This run uses the IHP SG13G2 PDK with a modified .lib file. The gates' delay, capacitance and power values were changed, so the results differ from those of the original IHP SG13G2. The other PDK files (.lef, .gds, wire RC) are unchanged.

[config.mk]
export PLATFORM = ihp-sg13g2
export DESIGN_NAME = ring_token_arbiter
export DESIGN_NICKNAME = d
export VERILOG_FILES = /design/src/rtl/ring_token_arbiter.sv
export SDC_FILE = /design/constraint.sdc
export NUM_CORES = 1
export LEC_CHECK = 0
export ABC_CLOCK_PERIOD_IN_PS = 1200
export BUFFER_PORTS_ARGS = -buffer_cell sg13g2_buf_2
export CORE_MARGIN = 22
export CORE_UTILIZATION = 29
export CTS_CLUSTER_SIZE = 7
export DETAILED_ROUTE_END_ITERATION = 6
export GPL_ROUTABILITY_DRIVEN = 0
export LIB_FILES = /design/modified/sg13g2_stdcell_typ_1p20V_25C.lib
export PLACE_DENSITY = 0.49
export REMOVE_ABC_BUFFERS = 1
export SLEW_MARGIN = 20
export SYNTH_ARGS = -nofsm -noshare
export SYNTH_HDL_FRONTEND = slang
export SYNTH_SLANG_ARGS = --single-unit
[constraint.sdc]
create_clock -name clk -period 1.2 [get_ports clk]
set_input_delay 0.12 -clock clk [delete_from_list [all_inputs] [get_ports clk]]
set_output_delay 0.12 -clock clk [all_outputs]
set_load 0.01 [all_outputs]
[src/rtl/ring_token_arbiter.sv]
// Ring-token round-robin arbiter: one grant at a time, tenure capped at MAX_HOLD cycles,
// priority pointer rotates to the slot after each released winner.
module ring_token_arbiter #(
    parameter int N        = 4,
    parameter int MAX_HOLD = 4
) (
    input  logic         clk,
    input  logic         reset,
    input  logic [N-1:0] req,
    output logic [N-1:0] gnt,
    output logic [N-1:0] token,
    output logic         busy,
    output logic         expire
);

    localparam int CW = $clog2(MAX_HOLD + 1);
    localparam logic [N-1:0] ONE = {{(N-1){1'b0}}, 1'b1};

    typedef enum logic {IDLE, GRANT} state_t;

    state_t        state, next_state;
    logic [CW-1:0] hold_cnt, hold_next;
    logic [N-1:0]  gnt_next, token_next;
    logic [N-1:0]  upper_req, search, winner;
    logic          expire_next, held, tenure_up, release_now;

    // Requests at or above the token position win first; otherwise wrap to the lowest set bit.
    assign upper_req   = req & ~(token - ONE);
    assign search      = (|upper_req) ? upper_req : req;
    assign winner      = search & (~search + ONE);

    assign held        = |(req & gnt);
    assign tenure_up   = (hold_cnt == CW'(MAX_HOLD));
    assign release_now = !held || tenure_up;

    always_ff @(posedge clk) begin
        if (!reset) begin
            state <= IDLE;
        end else begin
            state <= next_state;
        end
    end

    always_comb begin
        next_state = state;
        case (state)
            IDLE:    if (|req)       next_state = GRANT;
            GRANT:   if (release_now) next_state = IDLE;
            default: next_state = IDLE;
        endcase
    end

    always_comb begin
        gnt_next    = gnt;
        token_next  = token;
        hold_next   = hold_cnt;
        expire_next = 1'b0;
        case (state)
            IDLE: begin
                if (|req) begin
                    gnt_next  = winner;
                    hold_next = CW'(1);
                end
            end
            GRANT: begin
                if (release_now) begin
                    gnt_next    = '0;
                    token_next  = {gnt[N-2:0], gnt[N-1]};
                    hold_next   = '0;
                    // A winner that drops req on the limit edge released voluntarily.
                    expire_next = held && tenure_up;
                end else begin
                    hold_next = hold_cnt + CW'(1);
                end
            end
            default: begin
                gnt_next  = '0;
                hold_next = '0;
            end
        endcase
    end

    always_ff @(posedge clk) begin
        if (!reset) begin
            gnt      <= '0;
            token    <= ONE;
            hold_cnt <= '0;
            expire   <= 1'b0;
        end else begin
            gnt      <= gnt_next;
            token    <= token_next;
            hold_cnt <= hold_next;
            expire   <= expire_next;
        end
    end

    assign busy = (state == GRANT);

endmodule

[ihp-sg13g2_excerpts/config.mk]
# Excerpt of ihp-sg13g2/config.mk
# A value set with ?= is a default, which the design's own settings replace.
export DONT_USE_CELLS += \
sg13g2_lgcp_1 \
sg13g2_sighold \
sg13g2_slgcp_1 \
sg13g2_dfrbp_2
export IO_PLACER_V ?= Metal2
export IO_PLACER_H ?= Metal3
export MIN_ROUTING_LAYER    ?= Metal2
export MAX_ROUTING_LAYER    ?= Metal5
[ihp-sg13g2_excerpts/tech.lef]
# Excerpt of ihp-sg13g2/lef/sg13g2_tech.lef
LAYER Metal1
  TYPE ROUTING ;
  DIRECTION HORIZONTAL ;
  PITCH 0.42 ;
  WIDTH 0.16 ;
END Metal1
LAYER Metal2
  TYPE ROUTING ;
  DIRECTION VERTICAL ;
  PITCH 0.48 ;
  WIDTH 0.20 ;
END Metal2
LAYER Metal3
  TYPE ROUTING ;
  DIRECTION HORIZONTAL ;
  PITCH 0.42 ;
  WIDTH 0.20 ;
END Metal3
LAYER Metal4
  TYPE ROUTING ;
  DIRECTION VERTICAL ;
  PITCH 0.48 ;
  WIDTH 0.20 ;
END Metal4
LAYER Metal5
  TYPE ROUTING ;
  DIRECTION HORIZONTAL ;
  PITCH 0.42 ;
  WIDTH 0.20 ;
END Metal5
# Excerpt of ihp-sg13g2/lef/sg13g2_stdcell.lef
SITE CoreSite
  CLASS CORE ;
  SIZE 0.48 BY 3.78 ;
END CoreSite
[ihp-sg13g2_excerpts/setRC.tcl]
# Excerpt of ihp-sg13g2/setRC.tcl
# kohm/um and pF/um, for estimates until the routed wires are extracted.
set_layer_rc -layer Metal2 -resistance 2.53519E-03 -capacitance 1.69121E-04
set_layer_rc -layer Metal3 -resistance 1.54329E-03 -capacitance 1.82832E-04
set_layer_rc -layer Metal4 -resistance 6.31424E-04 -capacitance 1.66454E-04
set_layer_rc -layer Metal5 -resistance 6.84051E-04 -capacitance 8.57431E-05
set_wire_rc -signal -resistance 2.07259E-03 -capacitance 1.73072E-04
set_wire_rc -clock -resistance 2.48603E-03 -capacitance 1.44812E-04
[ihp-sg13g2_excerpts/modified/cells.lib]
/* Modified .lib (not the original IHP SG13G2 values) */
/* An excerpt, not the whole library; the values are the modified ones that the flow read. It holds,
   for a selection of cell families, the type with the most total area after synthesis (run 1). Some
   cells of the worst setup path after synthesis (run 1) are included. Some of that path's arcs have
   their delay table, with only the index points near the path's slews and loads. Of an arc's
   conditions, only those that set its delay on the path are kept. The other tables are samples, cut
   to their first index points. Everything else is left out. */
/* /design/modified/sg13g2_stdcell_typ_1p20V_25C.lib (modified) */
library (sg13g2_stdcell_typ_1p20V_25C) {
  delay_model : table_lookup;
  capacitive_load_unit (1,pf);
  leakage_power_unit : "1pW";
  time_unit : "1ns";
  voltage_unit : "1V";
  nom_voltage : 1.2;
  power_lut_template (POWER_7x7ds1) {
    variable_1 : input_transition_time;
    variable_2 : total_output_net_capacitance;
  }
  lu_table_template (TIMING_DELAY_7x7ds1) {
    variable_1 : input_net_transition;
    variable_2 : total_output_net_capacitance;
  }
  power_lut_template (passive_POWER_7x1ds1) {
    variable_1 : input_transition_time;
  }
  cell (sg13g2_a21o_1) {
    area : 12.7008;
    cell_leakage_power : 126.637;
    pin (X) {
      direction : "output";
      function : "((A1*A2)+B1)";
      max_capacitance : 0.3;
    }
    pin (A1) {
      direction : "input";
      capacitance : 0.00187513;
    }
    pin (A2) {
      direction : "input";
      capacitance : 0.00193706;
    }
    pin (B1) {
      direction : "input";
      capacitance : 0.00181582;
    }
  }
  cell (sg13g2_a22oi_1) {
    area : 10.8486;
    pin (Y) {
      direction : "output";
      function : "!((A1*A2)+(B1*B2))";
      max_capacitance : 0.3;
      timing () {
        related_pin : "A1";
        timing_sense : negative_unate;
        timing_type : combinational;
        when : "(A2 * B1)";
        cell_fall (TIMING_DELAY_7x7ds1) {
          index_1 ("0.0966, 0.174, 0.3294");
          index_2 ("0.001, 0.0234, 0.039");
          values ( \
            "0.0646733, 0.154453, 0.20936", \
            "0.0819967, 0.186251, 0.243923", \
            "0.106389, 0.236994, 0.303969" \
          );
        }
      }
    }
    pin (A1) {
      direction : "input";
      capacitance : 0.00214149;
    }
    pin (A2) {
      direction : "input";
      capacitance : 0.00213603;
    }
    pin (B1) {
      direction : "input";
      capacitance : 0.00209613;
    }
    pin (B2) {
      direction : "input";
      capacitance : 0.00208062;
    }
  }
  cell (sg13g2_and2_1) {
    area : 9.072;
    cell_leakage_power : 156.875;
    pin (X) {
      direction : "output";
      function : "(A*B)";
      max_capacitance : 0.3;
      timing () {
        related_pin : "B";
        timing_sense : positive_unate;
        timing_type : combinational;
        cell_fall (TIMING_DELAY_7x7ds1) {
          index_1 ("0.0186, 0.0966");
          index_2 ("0.001, 0.0234");
          values ( \
            "0.0688182, 0.132121", \
            "0.10905, 0.173619" \
          );
        }
      }
    }
    pin (A) {
      direction : "input";
      capacitance : 0.00167809;
    }
    pin (B) {
      direction : "input";
      capacitance : 0.00167384;
    }
  }
  cell (sg13g2_buf_2) {
    area : 9.072;
    pin (X) {
      direction : "output";
      function : "A";
      max_capacitance : 0.6;
      timing () {
        related_pin : "A";
        timing_sense : positive_unate;
        timing_type : combinational;
        cell_rise (TIMING_DELAY_7x7ds1) {
          index_1 ("0.0186, 0.0966");
          index_2 ("0.001, 0.0468, 0.078");
          values ( \
            "0.0577503, 0.129988, 0.175066", \
            "0.0963137, 0.169665, 0.214693" \
          );
        }
      }
    }
    pin (A) {
      direction : "input";
      capacitance : 0.00170252;
    }
  }
  cell (sg13g2_buf_8) {
    area : 23.5872;
    cell_leakage_power : 568.006;
    pin (X) {
      direction : "output";
      function : "A";
      max_capacitance : 2.4;
    }
    pin (A) {
      direction : "input";
      capacitance : 0.00556776;
    }
  }
  cell (sg13g2_dfrbpq_1) {
    area : 48.9888;
    cell_leakage_power : 352.256;
    pin (Q) {
      direction : "output";
      function : "IQ";
      max_capacitance : 0.3;
      timing () {
        related_pin : "CLK";
        timing_sense : non_unate;
        timing_type : rising_edge;
        cell_rise (TIMING_DELAY_7x7ds1) {
          index_1 ("0.0186, 0.0966, 0.174");
          index_2 ("0.001, 0.0234");
          values ( \
            "0.19539, 0.276945", \
            "0.242354, 0.324627", \
            "0.27444, 0.356563" \
          );
        }
      }
    }
    pin (CLK) {
      direction : "input";
      capacitance : 0.00191108;
      internal_power () {
        rise_power (passive_POWER_7x1ds1) {
          index_1 ("0.0186, 0.0966, 0.174");
          values ( \
            "0.0124829, 0.0120464, 0.0120762" \
          );
        }
      }
    }
    pin (D) {
      direction : "input";
      capacitance : 0.000979538;
    }
    pin (RESET_B) {
      direction : "input";
      capacitance : 0.0035098;
    }
    ff (IQ,IQN) {
      clear : "RESET_B'";
      clocked_on : "CLK";
      next_state : "D";
    }
  }
  cell (sg13g2_inv_1) {
    area : 5.4432;
    cell_leakage_power : 78.124;
    pin (Y) {
      direction : "output";
      function : "!(A)";
      max_capacitance : 0.3;
      timing () {
        related_pin : "A";
        timing_sense : negative_unate;
        timing_type : combinational;
        cell_rise (TIMING_DELAY_7x7ds1) {
          index_1 ("0.0186, 0.0966");
          index_2 ("0.001, 0.0234");
          values ( \
            "0.0160405, 0.0662196", \
            "0.0310701, 0.0993556" \
          );
        }
      }
    }
    pin (A) {
      direction : "input";
      capacitance : 0.00263805;
    }
  }
  cell (sg13g2_mux2_1) {
    area : 18.144;
    cell_leakage_power : 236.485;
    pin (X) {
      direction : "output";
      function : "(!S*A0)+(S*A1)";
      max_capacitance : 0.3;
      timing () {
        related_pin : "S";
        timing_sense : negative_unate;
        timing_type : combinational;
        when : "(A0 * !A1)";
        cell_fall (TIMING_DELAY_7x7ds1) {
          index_1 ("0.0186, 0.0966");
          index_2 ("0.001, 0.0234");
          values ( \
            "0.135835, 0.20059", \
            "0.168552, 0.233237" \
          );
        }
      }
      internal_power () {
        related_pin : "S";
        rise_power (POWER_7x7ds1) {
          index_1 ("0.0186, 0.0966");
          index_2 ("0.001, 0.0234");
          values ( \
            "0.008986, 0.0093628", \
            "0.00889558, 0.00925326" \
          );
        }
      }
    }
    pin (A0) {
      direction : "input";
      capacitance : 0.0025303;
    }
    pin (A1) {
      direction : "input";
      capacitance : 0.002625;
    }
    pin (S) {
      direction : "input";
      capacitance : 0.00459578;
    }
  }
  cell (sg13g2_nand2_1) {
    area : 7.2576;
    cell_leakage_power : 83.683;
    pin (Y) {
      direction : "output";
      function : "!(A*B)";
      max_capacitance : 0.3;
      timing () {
        related_pin : "A";
        timing_sense : negative_unate;
        timing_type : combinational;
        cell_rise (TIMING_DELAY_7x7ds1) {
          index_1 ("0.0186, 0.0966, 0.174");
          index_2 ("0.001, 0.0234, 0.039");
          values ( \
            "0.0170385, 0.0651452, 0.097572", \
            "0.0327792, 0.0971347, 0.130718", \
            "0.0406345, 0.122481, 0.160076" \
          );
        }
      }
    }
    pin (A) {
      direction : "input";
      capacitance : 0.00256848;
    }
    pin (B) {
      direction : "input";
      capacitance : 0.00265053;
    }
  }
  cell (sg13g2_nor2b_1) {
    area : 9.072;
    cell_leakage_power : 191.479;
    pin (Y) {
      direction : "output";
      function : "!(A+!B_N)";
      max_capacitance : 0.3;
      timing () {
        related_pin : "A";
        timing_sense : negative_unate;
        timing_type : combinational;
        cell_rise (TIMING_DELAY_7x7ds1) {
          index_1 ("0.0186, 0.0966, 0.174");
          index_2 ("0.001, 0.0234, 0.039");
          values ( \
            "0.0430928, 0.205067, 0.315072", \
            "0.07107, 0.248099, 0.358244", \
            "0.0861519, 0.288898, 0.400781" \
          );
        }
      }
    }
    pin (A) {
      direction : "input";
      capacitance : 0.00236802;
    }
    pin (B_N) {
      direction : "input";
      capacitance : 0.0018354;
    }
  }
  cell (sg13g2_o21ai_1) {
    area : 9.072;
    cell_leakage_power : 124.107;
    pin (Y) {
      direction : "output";
      function : "!((A1+A2)*B1)";
      max_capacitance : 0.3;
      timing () {
        related_pin : "A2";
        timing_sense : negative_unate;
        timing_type : combinational;
        cell_rise (TIMING_DELAY_7x7ds1) {
          index_1 ("0.0186, 0.0966");
          index_2 ("0.001, 0.0234, 0.039");
          values ( \
            "0.0479567, 0.177418, 0.265464", \
            "0.0720759, 0.206633, 0.294967" \
          );
        }
      }
      internal_power () {
        related_pin : "B1";
        rise_power (POWER_7x7ds1) {
          index_1 ("0.0186, 0.0966");
          index_2 ("0.001, 0.0234");
          values ( \
            "0.00201958, 0.00263202", \
            "0.00183669, 0.00235055" \
          );
        }
      }
    }
    pin (A1) {
      direction : "input";
      capacitance : 0.00246123;
    }
    pin (A2) {
      direction : "input";
      capacitance : 0.00243864;
    }
    pin (B1) {
      direction : "input";
      capacitance : 0.00234303;
    }
  }
  cell (sg13g2_or2_1) {
    area : 9.072;
    cell_leakage_power : 155.108;
    pin (X) {
      direction : "output";
      function : "(A+B)";
      max_capacitance : 0.3;
      timing () {
        related_pin : "A";
        timing_sense : positive_unate;
        timing_type : combinational;
        cell_rise (TIMING_DELAY_7x7ds1) {
          index_1 ("0.0186, 0.0966, 0.174");
          index_2 ("0.001, 0.0234");
          values ( \
            "0.0569304, 0.123564", \
            "0.0944657, 0.161628", \
            "0.118672, 0.186713" \
          );
        }
      }
    }
    pin (A) {
      direction : "input";
      capacitance : 0.00190094;
    }
    pin (B) {
      direction : "input";
      capacitance : 0.00176878;
    }
  }
  cell (sg13g2_tiehi) {
    area : 7.2576;
    cell_leakage_power : 66.1954;
    pin (L_HI) {
      direction : "output";
      function : "1";
    }
  }
  cell (sg13g2_xnor2_1) {
    area : 14.5152;
    cell_leakage_power : 138.285;
    pin (Y) {
      direction : "output";
      function : "!(A^B)";
      max_capacitance : 0.3;
      timing () {
        related_pin : "A";
        timing_sense : non_unate;
        timing_type : combinational;
        cell_rise (TIMING_DELAY_7x7ds1) {
          index_1 ("0.0186, 0.0966");
          index_2 ("0.001, 0.0234");
          values ( \
            "0.041341, 0.141675", \
            "0.0622727, 0.166123" \
          );
        }
      }
    }
    pin (A) {
      direction : "input";
      capacitance : 0.0053407;
    }
    pin (B) {
      direction : "input";
      capacitance : 0.00483389;
    }
  }
}
Results with the modified .lib:
### Yosys cells after proc, flatten, opt, wreduce, memory -nomap -nowiden

Index checks and enable logic that the tools add are counted.
Widths: inputs -> output; s select.

* bits in registers: 13
* latch bits: 0
* RAM bits: 0
* bits in read-only memories: 0
* word-level logic and storage cells: 36
* memories: 0

* add/sub/neg operators: 3
* $mul: 0
* div/mod/pow operators: 0
* order comparisons: 0
* eq/ne operators: 3
* shift operators: 0
* muxes and demuxes: 10
* bitwise logic cells: 6
* reductions and logical operators: 9

Operators by type and width (count)
* $and 4x4->4: 3
* $mux 4: 3
* $reduce_or 4->1: 3
* $not 4->4: 2
* $pmux 4 s2: 1
* $mux 3: 2
* $pmux 3 s2: 1
* $add 4x1->4 const B: 1
* $reduce_and 2->1: 2
* $sub 4x1->4 const B: 1
* $add 3x1->3 const B: 1
* $eq 3x3->1 const B: 1
* $reduce_and 3->1: 1
* $mux 1: 2
* $ne 2x1->1 const B: 1
* $ne 2x2->1 const B: 1
* $pmux 1 s2: 1
* $logic_and 1x1->1: 1
* $logic_not 1->1: 1
* $logic_or 1x1->1: 1
* $not 1->1: 1

### Longest topological paths before layout

Gate-level depths: netlist (run 1).

* depth after elaboration: 10
* gate-level depth with buffers: 6
* gate-level depth less buffers: 5

### Worst setup path before layout (run 1)

No wires, ideal clock.

* kind: reg2reg
* start: register gnt[1]
* end: register token[2]
* library setup time: 0.147 ns
* arrival time: 0.814 ns
* data required time: 1.053 ns
* setup slack: 0.239 ns
* stages on the path, launching flop included: 7
* clock period less this slack: 0.961 ns
* cells stage by stage: dfrbpq_1 > a22oi_1 > and2_1 > o21ai_1 > buf_2 > mux2_1 > and2_1

* word-level cells in the longest chain between the ends: 5

Ends and longest elaborated chain
* start, declared: line 10 `output logic [N-1:0] gnt,`
* start signal, assigned: line 90 `gnt <= gnt_next;`
* $and 4x4->4: line 32 `assign held = |(req & gnt);`
* $reduce_or 4->1: line 32
* $logic_not 1->1: line 34 `assign release_now = !held || tenure_up;`
* $logic_or 1x1->1: line 34
* $reduce_and 2->1 (no source line)
* end signal, assigned: line 91 `token <= token_next;`
* end, declared: line 11 `output logic [N-1:0] token,`

Parallel ways exist; a longest one is shown, timed or not.
A chain may end at the register's enable or synchronous reset.

### Final worst setup path (run 1)

* start: register gnt[2]
* end: register token[3]

Same word-level chain as after synthesis.

### Use of the excerpt's cells after synthesis (run 1)

Cells by type
* dfrbpq_1: count 13, area of all instances 636.9 µm²
* o21ai_1: count 10, area of all instances 90.7 µm²
* mux2_1: count 4, area of all instances 72.6 µm²
* inv_1: count 11, area of all instances 59.9 µm²
* nand2_1: count 8, area of all instances 58.1 µm²
* a21o_1: count 4, area of all instances 50.8 µm²
* and2_1: count 5, area of all instances 45.4 µm²
* nor2b_1: count 5, area of all instances 45.4 µm²
* or2_1: count 5, area of all instances 45.4 µm²
* a22oi_1: count 3, area of all instances 32.5 µm²
* buf_8: count 1, area of all instances 23.6 µm²
* buf_2: count 2, area of all instances 18.1 µm²
* xnor2_1: count 1, area of all instances 14.5 µm²
* tiehi: count 1, area of all instances 7.3 µm²
* types not in the excerpt (15): count 33, area of all instances 355.6 µm²
* total: count 106, area of all instances 1556.6 µm²

### Cell delays on the worst setup path before layout (run 1)

No wires, ideal clock.

* kind: reg2reg
* clock arrival at the launching flip-flop: 0.0000 ns

Arcs
* dfrbpq_1: arc CLK to Q, edge in and out rise to rise, input transition 0.0000 ns, fanout 4, load capacitance 0.0174 pF, cell delay 0.2437 ns, arrival at the output 0.2437 ns
* a22oi_1: arc A1 to Y, edge in and out rise to fall, input transition 0.1000 ns, fanout 3, load capacitance 0.0058 pF, cell delay 0.0846 ns, arrival at the output 0.3283 ns
* and2_1: arc B to X, edge in and out fall to fall, input transition 0.0622 ns, fanout 1, load capacitance 0.0023 pF, cell delay 0.0950 ns, arrival at the output 0.4233 ns
* o21ai_1: arc A2 to Y, edge in and out fall to rise, input transition 0.0227 ns, fanout 1, load capacitance 0.0017 pF, cell delay 0.0535 ns, arrival at the output 0.4768 ns
* buf_2: arc A to X, edge in and out rise to rise, input transition 0.0458 ns, fanout 6, load capacitance 0.0230 pF, cell delay 0.1061 ns, arrival at the output 0.5829 ns
* mux2_1: arc S to X, edge in and out rise to fall, input transition 0.0603 ns, fanout 1, load capacitance 0.0016 pF, cell delay 0.1552 ns, arrival at the output 0.7381 ns
* and2_1: arc B to X, edge in and out fall to fall, input transition 0.0327 ns, fanout 1, load capacitance 0.0010 pF, cell delay 0.0761 ns, arrival at the output 0.8142 ns

* arrival time: 0.8142 ns
* data required time: 1.0535 ns
* setup slack: 0.2393 ns

Results with the modified .lib:
==> results of run 1 <==
-- cells by family after synthesis --
family / Yosys count / synth area share (%)
flops: 13 / 40.91
xor+xnor: 1 / 0.9325
other cells: 1 / 0.4662
simple gates: 49 / 30.65
compound gates: 22 / 14.45
mux: 4 / 4.662
buf+inv: 16 / 7.926
-- per-layer routing --
layer	share of wire, %	global-route usage, %	vias up
Metal1	-	-	425
Metal2	53	7.093	338
Metal4	0.10	0	0
Metal5	0	0	-
Metal3	47	5.863	4
-- final cells by class --
class / count / area [um2]
inverter: 11 / 59.88
multi-input combinational: 76 / 789.3
tie: 13 / 94.35
timing repair buffer: 22 / 186.9
sequential: 13 / 636.9
clock buffer: 4 / 52.62
fill: 365 / 3420
-- state kept, by name, indices dropped and copies added, names as in the netlist --
register  cells
busy          1
expire        1
hold_cnt      3
gnt           4
token         4
-- per-stage QoR --
step	utilization, %	power (mW)	cells
2_1_floorplan	-	0.7746	113
3_3_place_gp	33.73	0.8263	135
3_5_place_dp	33.73	0.8258	135
4_1_cts	34.73	1.026	139
5_1_grt	34.73	1.058	139
6_report	34.73	1.015	139
-- worst max path at each step --
| stage | start | slack, ps | endpoint | cells after the start |
|---|---|---|---|---|
| floorplan | gnt[1] | 180 | token[1] | 5 |
| finish | gnt[2] | 130 | token[3] | 6 |
| global route | gnt[2] | 9 | token[3] | 6 |
| global placement | gnt[1] | 140 | token[3] | 6 |
| CTS | gnt[1] | 120 | token[3] | 6 |
| detailed placement | gnt[1] | 140 | token[3] | 6 |
-- where the power goes --
| group | internal, mW | total, mW | switching, mW |
|---|---|---|---|
| clock network | 0.122 | 0.197 | 0.0755 |
| registers | 0.686 | 0.701 | 0.0146 |
| logic | 0.0583 | 0.117 | 0.0586 |
-- placed cells by master (no fill, tap or decap) --
cell type        Yosys  layout
sg13g2_nor3_1        1       1
sg13g2_dfrbpq_1     13      13
sg13g2_and2_1        5       5
sg13g2_o21ai_1      10      10
sg13g2_or2_1         5       5
sg13g2_xnor2_1       1       1
sg13g2_mux2_1        4       4
sg13g2_nor2_1        5       5
sg13g2_nor4_2        1       1
sg13g2_tiehi         1      13
sg13g2_a221oi_1      1       1
sg13g2_nand2b_1      3       3
sg13g2_nand2_1       8       8
sg13g2_buf_2         2      16
sg13g2_nand3b_1      2       2
sg13g2_nand4_1       3       3
sg13g2_inv_1        11      11
sg13g2_a22oi_1       3       3
sg13g2_a21o_1        4       4
sg13g2_or4_2         1       1
sg13g2_and3_1        3       3
sg13g2_nor3_2        1       1
sg13g2_buf_1         1       7
sg13g2_buf_4         1       3
sg13g2_nor2b_1       5       5
sg13g2_and4_1        1       1
sg13g2_a21oi_1       4       4
sg13g2_nand3_1       5       5
==> results by stage, run 1 <==
Outcome:
- The run finished with clean final reports.

Clocking:
- The tree is rooted in a sg13g2_buf_4.
- The quantity of hold-fixing buffers added after cts is 0.
- Clock latency on the worst-skew pair, taken at its later pin, is 170 ps.
- The number of levels the H-tree was split into is 1.
- The clock transition time at the flip-flop clock pins of the worst setup and hold paths is roughly 50 ps.
- The number of gates resized after CTS is 0.
- The longest clock path from root to sink contains 2 buffers.
- TritonCTS built the clock tree.
- The clock sink count is 13.
- The number of setup buffers added after CTS is 0.
- Buffers inserted during clock tree synthesis total 3.

Global routing:
- The initial antenna violation count is 0.
- Global routing used 3.210% of the available tracks across all layers.
- The via count of the first global-routing pass is 852.
- The remaining global-route overflow is 0.
- Entering global routing, the biggest net connects 9 pins.
- The first-pass GRT wire length is a little under 5 mm.

Yosys:
- The most frequent cell after synthesis is sg13g2_dfrbpq_1.
- The post-synthesis average cell area is ~15 um2.
- The sequential area share after synthesis is around 41%.
- After synthesis, the largest area contributor takes up 40.91% of total cell area.
- Synthesis instantiated 29 different standard cells from the library.
- The cell count after synthesis is roughly 110.
- The primary flip-flop cell chosen by synthesis mapping is sg13g2_dfrbpq_1.
- By area the synthesized netlist is led by sg13g2_dfrbpq_1, sg13g2_o21ai_1, sg13g2_mux2_1.
- For this run, the number of Yosys warnings is 1.
- Ranked by instance count, the synthesized netlist is headed by sg13g2_dfrbpq_1, sg13g2_inv_1, sg13g2_o21ai_1.
- The top cell type by total area after synthesis is sg13g2_dfrbpq_1.
- The synthesized design contains 13 register bits.
- The synthesized cell area is between 1500 and 2000 um2.

Finish:
- After routing the design area is around 1800 um2.
- The post-route netlist has ~16% of its cells at a drive strength greater than 1.
- The net count of the finished layout is ~150.
- The number of diodes is 0.
- Compared with the post-synthesis result, the final layout area differs by 16.90%.

Timing:
- The clock period minus final worst setup slack is approximately 1100 ps.
- On the final layout, the worst hold slack is 103.6 ps.
- The setup TNS is 0 ps.
- The relative slew slack is 93.18%.
- Setup repair after global routing left no endpoint under its margin.
- Static timing analysis puts the maximum clock frequency at a little over 0.9 GHz.
- After layout, the worst path uses ~90% of the clock period.
- Once routing completed, OpenROAD measured the worst setup slack at approximately 130 ps.
- At the pin with the least slew margin, the transition time is between 150 and 200 ps.
- The number of max-fanout violations in the final report is 0.
- The number of endpoints with negative hold slack in the final report is 0.
- The largest clock skew in the final design is approximately 2.9 ps.
- The number of slew-limit violations in the final report was 0.
- The final setup violation count is 0.

Worst setup path:
- The critical path launch point type is a register.
- The endpoint of the worst register-to-register path is token[3].
- The delay of the slowest cell on the worst path is ~260 ps.
- For flop-to-flop paths, the worst setup slack is approximately 130 ps.
- The startpoint identified for the worst register-to-register timing path is gnt[2].
- The depth of the most critical reg-to-reg path is 6.
- The slowest stage of the critical path belongs to the cell sg13g2_dfrbpq_1.
- In this design, the critical path's most frequently occurring cell is sg13g2_and2_1.
- The cell family contributing the most delay on the critical path is flip-flops.
- The required time of the critical path is roughly 1200 ps.
- The data arrival time of the worst path is ~1100 ps.
- The number of buffers and inverters on the critical path is 1.
- The critical path goes through a22oi_1, and2_1, o21ai_1, buf_1, mux2_1, and2_1.
- STA classifies the critical path endpoint as a register.
- The maximum fanout along the worst path is 4.
- The setup path with the least slack is of type register to register.

Worst hold path:
- Along the worst hold path, the cell count comes to 2.
- The class of the tightest hold or removal check is input pin to register.
- The start point of the worst hold path is reset.
- The worst min-delay path endpoint is token[0].

Floorplanning:
- For this configuration, the core starts out at a cell density of 29.71%.
- Across the placement rows, the number of tap cells is 0.
- The die extent in y is around 120 um.
- For this design the top-level I/O count stands at 16.
- The die covers 13750 um2.
- The die is around 120 um wide.
- The floorplan has 19 rows.
- The area of the core is approximately 5200 um2.

Routing:
- Detailed routing placed a total of 1.407 mm of wire on Metal3.
- The remaining antenna violation count after routing is 0.
- The average via count per standard cell is between 5 and 6.
- The sum of routed wire length over all layers is 2.984 mm.
- In the final routing, the length of wire on Metal2 measures roughly 1.6 mm.
- The via count is around 770.
- The average wire per standard cell is around 21 um.
- For this run, the detailed router's first-pass iteration total came to 4.
- The amount of wire on Metal4 after detailed routing is 3 um.
- For this block, the initial DRC count from the detailed router was 47.
- After detailed routing, the number of remaining DRC violations is 0.

Pwr:
- Summed over all cells, the static leakage comes to approximately 240 nW.
- The worst-case IR drop observed on VDD is ~6.0 mV.
- Power spread over the standard cell area amounts to 557.6 nW/um2.

Placement:
- The post-DP HPWL is approximately 2.4 mm.
- Before CTS, the worst setup slack after placement is roughly 140 ps.
- In this run the cell area measured after placement is 1767 um2.
- The number of port buffers is 15.

Run:
- The number of maximum-capacitance violations is 0.
No activity file was read; power rests on OpenSTA's default activity.
==> run 2: changes to the inputs <==
- ABC_CLOCK_PERIOD_IN_PS: 1200 -> unset
- CORE_AREA: unset -> 22 22 85 88
- CORE_MARGIN: 22 -> unset
- CORE_UTILIZATION: 29 -> unset
- DIE_AREA: unset -> 0 0 107 110
- PLACE_DENSITY: 0.49 -> 0.63
- TNS_END_PERCENT: unset -> 30
Results with the modified .lib:
==> run 2 against run 1 <==
Against the previous run: non-clock buffer count unchanged; critical path depth down 1; routed wire length up 2.5%; register-to-register slack worse by 30 ps; maximum frequency down 2.7%; via count up 2.2%; worst hold slack better by 35 ps.
==> results by stage, run 2 (synthesis results as in run 1) <==
Floorplanning:
- The I/O pin count is 16 (unchanged).
- The area of the core was 4041 um2 (-23%).
- The number of tap instances is 0 (unchanged).
- The die outline area is 11770 um2 (-14%).
- The initial standard-cell utilization of the core is 38.53% (+8.8 points).
- The cell row count was 17 (-2).
- The die extent in y is 110 um (-6.2%).
- The horizontal extent of the die was 107 um (-8.8%).

Clocking:
- The maximum clock path buffer count is 2 (unchanged).
- The clock transition time at the flip-flop clock pins of the worst setup and hold paths is 70 ps (+20 ps).
- The quantity of hold-fixing buffers added after cts is 0 (unchanged).
- The insertion delay to the later sink of the worst-skew pair is 170 ps (about the same).
- In this run the clock root is driven by a sg13g2_buf_2.
- The CTS tree is built.
- The clock sink count was 13 (unchanged).
- The number of buffers created by CTS is 3 (unchanged).
- The number of levels the H-tree was split into was 1 (unchanged).

Timing:
- The number of endpoints with negative hold slack in the final report is 0 (unchanged).
- The share of the clock period used by the worst path after layout is 91.79% (+2.5 points).
- The largest clock skew in the final design is 5.307 ps (+2.436 ps).
- The pin slew with the least headroom to its limit is 195.7 ps (+24.68 ps).
- The setup TNS is 0 ps (unchanged).
- The achievable frequency was 0.9078 GHz (-2.7%).
- The final setup violation count is 0 (unchanged).
- The final worst hold slack came to 138.7 ps (+35.10 ps).
- The final critical-path setup slack is 98.49 ps (-29.98 ps).
- Setup repair after global routing left no endpoint under its margin.
- The number of max-fanout violations in the final report was 0 (unchanged).
- The clock period minus final worst setup slack came to 1102 ps (+29.98 ps).
- The relative slew slack is 92.19% (-0.98 points).
- The number of slew-limit violations in the final report came to 0 (unchanged).

Worst setup path:
- The critical path goes through nor2b_1, o21ai_1, and3_1, a21o_1, a21o_1.
- The worst register-to-register path ends at gnt[1].
- The depth of the most critical reg-to-reg path is 5 (-1).
- The cell family contributing the most delay on the critical path is flip-flops.
- The worst setup path is launched from a register.
- The slowest stage of the critical path is the sg13g2_dfrbpq_1 cell.
- The combined buffer and inverter count along the critical path is 0 (-1).
- The startpoint-to-endpoint class of the critical path is register to register.
- The required time of the critical path was 1220 ps (-20 ps).
- The capturing element type of the critical path is a register.
- The critical register-to-register path startpoint is token[1].
- The launch point of the critical path is token[1].
- The maximum fanout along the worst path is 8 (+4).
- The slack of the worst reg-to-reg path is 100 ps (-30 ps).
- The data arrival time of the worst path was 1130 ps (+20 ps).
- The delay of the slowest cell on the worst path came to 350 ps (+90 ps).
- In this design, the critical path's most frequently occurring cell is sg13g2_a21o_1.

Finish:
- Leaving out fill and tap cells, the most frequent cell in the layout is sg13g2_buf_2.
- The final cell count without fillers is 139 (unchanged).
- The synthesis-to-finish area growth is 15.97%.
- The library cells used most frequently in the layout, excluding fill and tap cells, are sg13g2_buf_2, sg13g2_dfrbpq_1, sg13g2_tiehi.
- The share of final-layout standard cells stronger than drive strength 1 is 16.55% (+0.72 points).
- The number of diodes is 0 (unchanged).
- The number of filler instances in the final layout is 264 (-28%).
- The design area came to 1805 um2 (-0.80%).
- The total number of nets in the final design is 146 (unchanged).
- The largest registers in the layout are gnt (4), token (4), hold_cnt (3).

Global routing:
- The remaining global-route overflow is 0 (unchanged).
- The overall global routing resource usage is 3.999% (+0.79 points).
- The initial antenna violation count is 0 (unchanged).
- The first-pass GRT wire length is 5.184 mm (+6.5%).
- The via count of the first global-routing pass came to 810 (-4.9%).
- The largest net degree at the start of global routing is 9 (unchanged).

Placement:
- The post-DP HPWL is 2.479 mm (+2.6%).
- The number of port buffers is 15 (unchanged).
- The placed standard-cell area was 1753 um2 (-0.82%).
- The number of cells in the design after placement was 133 (-1.5%).
- The pre-CTS worst setup slack is 80.67 ps (-58.86 ps).

Routing:
- The amount of wire on Metal4 after detailed routing is 36 um (+1100%).
- The residual DRC count came to 0 (unchanged).
- The average via count per standard cell was 5.640 (+2.2%).
- The Metal3 routed wirelength was 1.258 mm (-11%).
- The sum of routed wire length over all layers is 3.059 mm (+2.5%).
- The remaining antenna violation count after routing came to 0 (unchanged).
- Signal routing reaches up to Metal4.
- The Metal2 routed wirelength after detailed routing is 1.764 mm (+12%).
- The number of search-and-repair iterations in the first detailed-routing pass was 4 (unchanged).
- The average wire per standard cell is 22.01 um (+2.5%).
- The number of violations reported at the end of detailed-routing iteration 0 is 84 (+79%).
- The via count is 784 (+2.2%).

Worst hold path:
- The path with the worst hold slack has its endpoint at hold_cnt[2].
- In this run the worst hold path is classified as input pin to register.
- The count of cells along the worst hold path came to 3 (+1).
- The worst hold path begins at reset.

Pwr:
- The peak supply drop came to 1.669 mV (-72%).
- The static power due to leakage is 158.2 nW (-35%).
- The power density over the cells is 534.1 nW/um2 (-4.2%).

Run:
- The number of maximum-capacitance violations is 0 (unchanged).

Outcome:
- The flow ran to the end, and the final reports show no timing, DRC or antenna violations.
==> run 2: cell types whose count changed in the layout (fill, tap and decap cells not counted) <==
cell	delta
sg13g2_buf_1	-1
sg13g2_buf_2	+4
sg13g2_buf_4	-3
==> run 2: through the flow <==
| stage | utilization, % | total power, mW |
|---|---|---|
| final | 44.68 | 0.9642 |
| after detailed placement | 43.38 | 0.8254 |
| after global routing | 44.68 | 0.9989 |
| after CTS | 44.27 | 0.9655 |
| after global placement | 43.38 | 0.8219 |
| after floorplan | - | 0.7746 |
==> run 2: final cells by class <==
| class | count | area (um2) | share of cell area (%) |
|---|---|---|---|
| clock buffer | 4 | 36.29 | 2.010 |
| sequential | 13 | 636.9 | 35.28 |
| inverter | 11 | 59.88 | 3.317 |
| timing repair buffer | 22 | 188.7 | 10.45 |
| tie | 13 | 94.35 | 5.226 |
| multi-input combinational | 76 | 789.3 | 43.72 |
==> run 2: worst min-delay path, delay by kind of cell <==
family	cells	cell delay, ps
simple gates	1	30
compound gates	1	40
buf+inv	1	80
==> run 2: power breakdown <==
part	switching, mW	internal, mW
logic	0.0609	0.0594
registers	0.0156	0.682
clock network	0.0718	0.0741
==> run 2: layer usage <==
layer / up-vias / GRT usage (%)
Metal3: 12 / 5.637
Metal1: 426 / -
Metal4: 0 / 0
Metal2: 346 / 10.95
Metal5: - / 0
==> run 2: worst max-delay path by stage <==
stage | slack (ps) | cells after the start | endpoint
6_report | 100 | 5 | gnt[1]
3_5_place_dp | 80 | 5 | token[3]
3_3_place_gp | 120 | 5 | token[2]
5_1_grt | 10 | 5 | gnt[1]
2_1_floorplan | 180 | 5 | token[1]
4_1_cts | 50 | 5 | token[2]
==> run 2: what timing repair did <==
action / CTS / global route
resized for setup: 0 / 0
setup endpoints to repair: 0 / 3
setup buffers: 0 / 2
